--- config.mk ---
export PLATFORM = asap7
export DESIGN_NAME = mem_arbiter
export DESIGN_NICKNAME = d
export VERILOG_FILES = /design/src/rtl/mem_arbiter.sv
export SDC_FILE = /design/constraint.sdc
export NUM_CORES = 1
export LEC_CHECK = 0
export ABC_AREA = 1
export BUFFER_PORTS_ARGS = -buffer_cell BUFx2_ASAP7_75t_R
export CORE_UTILIZATION = 30
export CORNER = WC
export CTS_CLUSTER_SIZE = 14
export DETAILED_ROUTE_END_ITERATION = 10
export GPL_TIMING_DRIVEN = 0
export PLACE_DENSITY_LB_ADDON = 0.08
export SLEW_MARGIN = 25
export SYNTH_ARGS = -nofsm -noshare
export SYNTH_HDL_FRONTEND = slang
export SYNTH_SLANG_ARGS = --single-unit
--- constraint.sdc ---
# times in ps, capacitances in fF
create_clock -name clk -period 595 [get_ports clk]
set_input_delay 59.5 -clock clk [delete_from_list [all_inputs] [get_ports clk]]
set_output_delay 59.5 -clock clk [all_outputs]
set_load 0.5 [all_outputs]
--- src/rtl/mem_arbiter.sv ---
// mem_arbiter: shares one memory port between an instruction-fetch requester
// and a data requester. One access at a time, round-robin on ties, with a
// per-access timeout that aborts an access the memory never acknowledges.
//
// Ports
//   clk, rst                  clock, synchronous active-high reset
//   i_req, i_addr             fetch request / byte address
//   i_ack, i_err, i_rdata     fetch done / aborted pulse, fetched word
//   d_req, d_we, d_addr,
//   d_wdata, d_wstrb          data request and command
//   d_ack, d_err, d_rdata     data done / aborted pulse, load data
//   m_req, m_we, m_addr,
//   m_wdata, m_wstrb          shared memory command (registered)
//   m_ack, m_rdata            memory completion pulse and read data
module mem_arbiter #(
    parameter int unsigned TIMEOUT = 15
) (
    input  logic        clk,
    input  logic        rst,
    input  logic        i_req,
    input  logic [31:0] i_addr,
    output logic        i_ack,
    output logic [31:0] i_rdata,
    output logic        i_err,
    input  logic        d_req,
    input  logic        d_we,
    input  logic [31:0] d_addr,
    input  logic [31:0] d_wdata,
    input  logic [3:0]  d_wstrb,
    output logic        d_ack,
    output logic [31:0] d_rdata,
    output logic        d_err,
    output logic        m_req,
    output logic        m_we,
    output logic [31:0] m_addr,
    output logic [31:0] m_wdata,
    output logic [3:0]  m_wstrb,
    input  logic        m_ack,
    input  logic [31:0] m_rdata
);

    localparam int unsigned CNT_W  = 8;
    localparam int unsigned DATA_W = 32;
    localparam int unsigned STRB_W = 4;

    typedef enum logic [1:0] {
        IDLE = 2'd0,
        BUSY = 2'd1,
        RESP = 2'd2
    } state_t;

    state_t             state, state_n;
    logic               gnt, gnt_n;
    logic               last_d, last_d_n;
    logic [CNT_W-1:0]   cnt, cnt_n;
    logic               m_req_n, m_we_n;
    logic [DATA_W-1:0]  m_addr_n, m_wdata_n;
    logic [STRB_W-1:0]  m_wstrb_n;
    logic               i_ack_n, i_err_n, d_ack_n, d_err_n;
    logic [DATA_W-1:0]  i_rdata_n, d_rdata_n;
    logic               sel_d;
    logic               done;
    logic               rsp_ok;
    logic [DATA_W-1:0]  rsp_data;

    // Next-state, grant and registered-output computation
    always_comb begin
        state_n   = state;
        gnt_n     = gnt;
        last_d_n  = last_d;
        cnt_n     = cnt;
        m_req_n   = m_req;
        m_we_n    = m_we;
        m_addr_n  = m_addr;
        m_wdata_n = m_wdata;
        m_wstrb_n = m_wstrb;
        i_ack_n   = 1'b0;
        i_err_n   = 1'b0;
        d_ack_n   = 1'b0;
        d_err_n   = 1'b0;
        i_rdata_n = i_rdata;
        d_rdata_n = d_rdata;
        sel_d     = gnt;
        done      = 1'b0;
        rsp_ok    = 1'b0;
        rsp_data  = '0;

        unique case (state)
            IDLE: begin
                if (i_req || d_req) begin
                    // On a tie, serve whoever was not served last
                    sel_d   = d_req && (!i_req || !last_d);
                    gnt_n   = sel_d;
                    cnt_n   = '0;
                    m_req_n = 1'b1;
                    state_n = BUSY;
                end
            end
            BUSY: begin
                // An ack in the final allowed cycle still counts as success
                if (m_ack) begin
                    done     = 1'b1;
                    rsp_ok   = 1'b1;
                    rsp_data = m_rdata;
                end else if (cnt == CNT_W'(TIMEOUT - 1)) begin
                    done = 1'b1;
                end else begin
                    cnt_n = cnt + 1'b1;
                end
                if (done) begin
                    state_n  = RESP;
                    m_req_n  = 1'b0;
                    last_d_n = gnt;
                    if (gnt) begin
                        d_ack_n   = rsp_ok;
                        d_err_n   = !rsp_ok;
                        d_rdata_n = rsp_data;
                    end else begin
                        i_ack_n   = rsp_ok;
                        i_err_n   = !rsp_ok;
                        i_rdata_n = rsp_data;
                    end
                end
            end
            RESP: begin
                state_n = IDLE;
            end
            default: begin
                state_n = IDLE;
            end
        endcase

        // Memory command tracks the requester holding the grant while busy
        if (state_n == BUSY) begin
            m_addr_n  = sel_d ? d_addr : i_addr;
            m_we_n    = sel_d ? d_we : 1'b0;
            m_wdata_n = sel_d ? d_wdata : '0;
            m_wstrb_n = sel_d ? d_wstrb : '0;
        end
    end

    // State and output registers
    always_ff @(posedge clk) begin
        if (rst) begin
            state   <= IDLE;
            gnt     <= 1'b0;
            last_d  <= 1'b1;
            cnt     <= '0;
            m_req   <= 1'b0;
            m_we    <= 1'b0;
            m_addr  <= '0;
            m_wdata <= '0;
            m_wstrb <= '0;
            i_ack   <= 1'b0;
            i_err   <= 1'b0;
            d_ack   <= 1'b0;
            d_err   <= 1'b0;
            i_rdata <= '0;
            d_rdata <= '0;
        end else begin
            state   <= state_n;
            gnt     <= gnt_n;
            last_d  <= last_d_n;
            cnt     <= cnt_n;
            m_req   <= m_req_n;
            m_we    <= m_we_n;
            m_addr  <= m_addr_n;
            m_wdata <= m_wdata_n;
            m_wstrb <= m_wstrb_n;
            i_ack   <= i_ack_n;
            i_err   <= i_err_n;
            d_ack   <= d_ack_n;
            d_err   <= d_err_n;
            i_rdata <= i_rdata_n;
            d_rdata <= d_rdata_n;
        end
    end

endmodule

==> flow_metrics.py, run 1 <==
metrics = {
    "yosys": {
        "netlist_area_um2": 125,
        "synth_seq_area_share": 0.349,
        "synth_seq_cells": 150,
        "synthCells": 1071,
        "synth-compound-area-share": 0.293,
        "synthFlopType": "DFFHQNx1",
        "syn_nets": 1209,
        "synth_comb_area_leader": "compound AO/OA/AOI/OAI gates",
        "synthAdderAreaFrac": 0,
        "yosys_warnings": 1,
        "avgSynthCellArea_um2": 0.117,
        "synth_xor_area_frac": 0,
        "synth-simple-area-share": 0.207,
        "async_flop_share": 0,
        "synthDistinctLibCells": 25,
    },
    "place": {
        "dp_hpwl_mm": 2.68,
        "gp_congestion": 0.538,
        "port_buffers": 274,
        "dpl_worst_slack_ps": 147,
    },
    "worst_hold_path": {
        "min_path_type": "input pin to flip-flop",
        "whs_path_depth": 5,
        "hold_start": "m_rdata[30]",
        "min_to": "d_rdata[30]$_SDFFE_PP0P_",
    },
    "global_routing": {
        "grt_max_degree": 17,
        "globalRouteTotalUtil": 0.0873,
        "grt_pass1_vias": 10200,
        "grt-ovfl-total": 0,
        "grt_pass1_wl_mm": 5.42,
    },
    "pwr": {
        "clkPwrFrac": 0.360,
        "ir_drop_mv": 1.51,
        "power.internal_w": 0.000476,
        "switching_share": 0.289,
        "p_per_area_nw_per_um2": 3970,
        "power.combinational.fraction": 0.257,
        "sequentialPowerShare": 0.384,
        "power.leakage_nw": 2120,
        "p_total_w": 0.000673,
        "switching_power_w": 0.000194,
    },
    "critical_path": {
        "rrSetupSlack_ps": 120,
        "cp.required_ps": 702,
        "crit_path_max_incr_delay_ps": 113,
        "r2r_start": "cnt[2]$_SDFFE_PP0P_",
        "crit_fanout": 10,
        "critical_path.top_delay_family": "buffers and inverters",
        "reg2reg_to": "m_addr[19]$_SDFFE_PP0P_",
        "critical_path.cell_chain": "NOR2x1, NAND2x1, OAI21x1, OAI21x1, BUFx6f, BUFx12f, OAI21x1, BUFx2, AOI21x1",
        "crit_top_cell": "OAI21x1",
        "critPathLaunchType": "flip-flop",
        "slowest_stage": "DFFHQNx1",
        "reg2regPathDepth": 9,
        "crit_buf_inv": 3,
        "path_class": "flip-flop to flip-flop",
        "end_kind": "flip-flop",
        "critical_path_arrival_ps": 582,
    },
    "floorplan": {
        "core_um2": 413,
        "placementRows": 75,
        "die_w_um": 22.4,
        "die_area_um2": 504,
        "start_util": 0.303,
        "die_h_um": 22.4,
        "ios": 276,
    },
    "route": {
        "wl_m3_mm": 1.60,
        "drt_drc_violations_left": 0,
        "antenna_left": 0,
        "first_pass_iters": 3,
        "vias": 10500,
        "dr_wl_m4_um": 282,
        "wl_per_cell_um": 2.08,
        "m2Wirelength_mm": 1.53,
        "wl_mm": 3.57,
        "viasPerCell": 6.10,
        "drt_iter0_drc": 66,
    },
    "clock_tree": {
        "cts_sinks": 150,
        "root_buffer": "BUFx4",
        "cts_buffers": 17,
        "clk_pin_slew_worst_paths_ps": 23,
        "htree_num_levels": 4,
        "clk_latency_ps": 133,
        "cts_tree": "done",
        "clock_path_buffers": 2,
        "cts_setup_buffers": 0,
    },
    "sta": {
        "drv_slew": 0,
        "finalClockSkew_ps": 6.90,
        "setup_tns_ps": 0,
        "fmax_ghz": 2.11,
        "final_hold_viol_count": 0,
        "fin_crit_ps": 475,
        "holdWs_ps": 11.3,
        "setup_violations": 0,
        "relSlewSlack": 0.617,
        "fin_crit_sh": 0.798,
        "tightest_slew_ps": 123,
        "setup_slack_ps": 120,
        "rsz0062_at_grt": "false",
    },
    "run_status": {
        "outcome": "finished clean",
    },
    "layout": {
        "fillerInstances": 2282,
        "drive_gt1_frac": 0.406,
        "area_growth_pct": 35.3,
        "nets": 1698,
        "diodes": 0,
    },
    "run": {
        "maxCapViolations": 0,
    },
}
==> synthesized netlist by cell type, drive strengths merged (2+ instances only) <==
| cell type | instances | share of area |
|---|---|---|
| OA21 | 40 | 0.033 |
| INV | 255 | 0.089 |
| DFFHQN | 150 | 0.35 |
| BUF | 90 | 0.061 |
| NOR2 | 25 | 0.018 |
| NAND2 | 121 | 0.085 |
| NOR3 | 33 | 0.042 |
| AOI21 | 174 | 0.16 |
| OR4 | 64 | 0.052 |
| OAI21 | 104 | 0.097 |
| AND2 | 2 | 0.0014 |
| AND3 | 8 | 0.0056 |
==> cell families (layout without fill, tap and decap cells) <==
logic type	count (synthesis)	count (layout)
DFF	150	150
AOI/OAI and AO/OA	320	320
buffers and inverters	345	844
and+or+nand+nor	256	256
==> power by group through the flow <==
stage | clock network (W) | registers [W] | logic, W
floorplan | 0 | 0.000266 | 0.000111
global placement | 0 | 0.000266 | 0.000154
detailed placement | 0 | 0.000266 | 0.000154
CTS | 0.000248 | 0.000258 | 0.000171
global route | 0.000258 | 0.000258 | 0.000184
finish | 0.000242 | 0.000258 | 0.000173
==> state kept, by name (all words and copies together) (netlist names), 2 cells and up <==
register  flops
m_addr       32
m_wdata      32
cnt           8
d_rdata      32
m_wstrb       4
state         2
i_rdata      32
==> cell type report <==
cell class / instances / area [um2] / area share
flip-flops and latches: 150 / 43.7 / 0.258
repair buffers: 470 / 34.3 / 0.202
plain buffers: 90 / 7.67 / 0.0452
well taps: 150 / 4.37 / 0.0258
inverters: 255 / 11.2 / 0.0661
clock buffers: 26 / 5.32 / 0.0314
multi-input cells: 576 / 62.7 / 0.370
clock inverters: 3 / 0.262 / 0.00155
==> placed cells by master, fill, tap and decap left out, drive strengths merged <==
cell	instances
AND2	2
AND3	8
AND4	1
AO21	1
AOI21	174
AOI211	1
BUF	586
DFFHQN	150
INV	258
NAND2	121
NAND3	1
NOR2	25
NOR3	33
OA21	40
OAI21	104
OR2	1
OR4	64
==> how the worst max path moves through the flow <==
stage	from	cells after the start	slack [ps]	to
2_1_floorplan	cnt[2]$_SDFFE_PP0P_	8	202	m_wdata[13]$_SDFFE_PP0P_
3_3_place_gp	cnt[2]$_SDFFE_PP0P_	8	147	m_addr[17]$_SDFFE_PP0P_
3_5_place_dp	cnt[2]$_SDFFE_PP0P_	8	147	m_addr[17]$_SDFFE_PP0P_
4_1_cts	cnt[2]$_SDFFE_PP0P_	9	114	m_addr[19]$_SDFFE_PP0P_
5_1_grt	cnt[2]$_SDFFE_PP0P_	9	90	m_addr[19]$_SDFFE_PP0P_
6_report	cnt[2]$_SDFFE_PP0P_	9	120	m_addr[19]$_SDFFE_PP0P_
==> routing by layer <==
metal  up-vias  global-route usage  part of all wire
M6           0                   0                 0
M3         483               0.159              0.45
M5           0              0.0309             0.045
M1        4347                   -                 -
M4         180              0.0402             0.079
M7           -                   0                 0
M2        5485               0.201              0.43
==> repair_timing <==
item | 4_1_cts | 5_1_grt
gates resized for setup | 0 | 0
hold endpoints to repair | 138 | 57
hold buffers | 148 | 48
==> per-stage QoR <==
step / cells / instance area, um2 / util
floorplan: 1071 / 125 / -
global placement: 1495 / 150 / 0.362
detailed placement: 1495 / 150 / 0.362
CTS: 1672 / 166 / 0.402
global route: 1720 / 170 / 0.410
finish: 1720 / 170 / 0.410
==> tightest hold or removal path: stages <==
cell and delay [ps]:
BUFx2 23, BUFx2 27, INVx1 14, OR4x1 27, AOI21x1 14
Note: power is estimated with default switching activity, not from simulation.
==> run 2: changes to the inputs <==
==> constraint.sdc (replaced) <==
# times in ps, capacitances in fF
create_clock -name clk -period 475 [get_ports clk]
set_input_delay 47.5 -clock clk [delete_from_list [all_inputs] [get_ports clk]]
set_output_delay 47.5 -clock clk [all_outputs]
set_load 0.5 [all_outputs]
==> run 2 against run 1 <==
- via count up 3.0%
- flip-flop and latch count is the same
- combinational power grew 26%
- die area is the same
- sequential share of layout area fell by 0.73 points
- final cell count up 4.0%
- design area up 2.9%
- critical endpoint is now m_addr[17]$_SDFFE_PP0P_
- largest cell class unchanged
==> flow_metrics.py, run 2 (synthesized netlist as in run 1, its figures left out) <==
metrics = {
    "run_status": {
        "outcome": "finished clean",
    },
    "critical_path": {
        "slowest_stage": "DFFHQNx1",
        "crit_buf_inv": 2,
        "crit_top_cell": "OAI21x1",
        "cp.required_ps": 582,
        "path_class": "flip-flop to flip-flop",
        "crit_fanout": 10,
        "critPathLaunchType": "flip-flop",
        "critical_path.cell_chain": "NOR2x1, NAND2x1, OAI21x1, OAI21x1, BUFx6f, BUFx12f, OAI21x1, AOI21x1",
        "crit_path_max_incr_delay_ps": 112,
        "critical_path.top_delay_family": "compound AO/OA/AOI/OAI gates",
        "end_kind": "flip-flop",
        "cp.depth": 8,
        "reg2regPathDepth": 8,
        "critical_path_arrival_ps": 551,
    },
    "floorplan": {
        "die_area_um2": 504,
        "core_um2": 413,
        "die_w_um": 22.4,
        "die_h_um": 22.4,
        "placementRows": 75,
        "ios": 276,
        "start_util": 0.303,
    },
    "route": {
        "antenna_left": 0,
        "wl_m3_mm": 1.64,
        "dr_wl_m4_um": 264,
        "vias": 10800,
        "m2Wirelength_mm": 1.54,
        "first_pass_iters": 4,
        "drt_iter0_drc": 68,
        "drt_drc_violations_left": 0,
        "viasPerCell": 6.05,
        "wl_per_cell_um": 2.02,
        "wl_mm": 3.61,
    },
    "clock_tree": {
        "cts_sinks": 150,
        "clk_latency_ps": 133,
        "cts_buffers": 17,
        "clock_path_buffers": 2,
        "root_buffer": "BUFx4",
        "cts_resized": 0,
        "htree_num_levels": 4,
        "clk_pin_slew_worst_paths_ps": 23,
        "cts_tree": "done",
    },
    "sta": {
        "drv_slew": 0,
        "tightest_slew_ps": 123,
        "fin_crit_sh": 0.936,
        "setup_violations": 0,
        "rsz0062_at_grt": "false",
        "finalClockSkew_ps": 6.87,
        "fin_crit_ps": 445,
        "fmax_ghz": 2.25,
        "setup_tns_ps": 0,
        "final_hold_viol_count": 0,
        "relSlewSlack": 0.617,
    },
    "layout": {
        "register_area_um2": 43.7,
        "diodes": 0,
        "drive_gt1_frac": 0.431,
        "area_growth_pct": 39.2,
        "fillerInstances": 2281,
        "final_cell_mix": "BUFx2 (607), INVx1 (251), AOI21x1 (174)",
        "final_common_cell": "BUFx2",
        "multiInputGateArea_um2": 62.7,
        "nets": 1766,
    },
    "pwr": {
        "p_per_area_nw_per_um2": 4840,
        "p_total_w": 0.000844,
        "power.leakage_nw": 2180,
        "ir_drop_mv": 1.90,
    },
    "global_routing": {
        "globalRouteTotalUtil": 0.0890,
        "grt_max_degree": 17,
        "grt_pass1_wl_mm": 5.57,
        "grt_pass1_vias": 10700,
        "grt-ovfl-total": 0,
    },
    "run": {
        "maxCapViolations": 0,
    },
    "worst_hold_path": {
        "whs_path_depth": 6,
        "min_path_type": "input pin to flip-flop",
    },
    "place": {
        "port_buffers": 274,
        "gp_congestion": 0.538,
        "dp_hpwl_mm": 2.68,
    },
}
-- run 2: final timing paths --
kind,from,end,slack [ps]
hold reg to reg,cnt[7]$_SDFFE_PP0P_,cnt[7]$_SDFFE_PP0P_,84
hold / removal,i_addr[25],m_addr[25]$_SDFFE_PP0P_,12
setup reg to reg,cnt[3]$_SDFFE_PP0P_,m_addr[17]$_SDFFE_PP0P_,30
setup / recovery,cnt[3]$_SDFFE_PP0P_,m_addr[17]$_SDFFE_PP0P_,30
-- run 2: repair_timing --
| item | CTS | global route |
|---|---|---|
| hold buffers | 243 | 20 |
| setup buffers | 0 | 1 |
| endpoints found under the setup margin | 0 | 4 |
| endpoints found under the hold margin | 140 | 20 |
-- run 2: routing by layer --
| metal | GRT usage | up-vias | share of wire |
|---|---|---|---|
| M7 | 0 | - | 0 |
| M6 | 0 | 0 | 0 |
| M5 | 0.0305 | 0 | 0.044 |
| M4 | 0.0374 | 175 | 0.073 |
| M3 | 0.166 | 474 | 0.45 |
| M2 | 0.203 | 5682 | 0.43 |
| M1 | - | 4483 | - |
-- run 2: cell type report --
class | count | area share
clock buffers | 26 | 0.0305
repair buffers | 538 | 0.225
well taps | 150 | 0.0251
inverters | 255 | 0.0642
plain buffers | 90 | 0.0439
flip-flops and latches | 150 | 0.251
multi-input cells | 576 | 0.359
clock inverters | 3 | 0.00150
-- run 2: report_power, final --
group,leakage (nW),internal (W),switching (W)
registers,392,0.000318,0.00000458
clock network,114,0.000185,0.000118
logic,1680,0.0000953,0.000121
-- run 2: stage by stage --
stage	instances	setup WS [ps]	hold WS, ps	instance area [um2]	util
6_report	1788	30.4	12.2	175	0.422
5_1_grt	1788	1.91	0.0857	175	0.422
4_1_cts	1767	19.6	0.00192	173	0.418
3_5_place_dp	1495	27.1	84.0	150	0.362
3_3_place_gp	1495	27.3	84.4	150	0.362
2_1_floorplan	1071	81.9	51.4	125	-
-- run 2: worst min-delay path, cell delays in order --
cell and delay, ps:
BUFx2 24, BUFx2 27, INVx1 13, NOR3x1 21
OAI21x1 20, AOI21x1 12
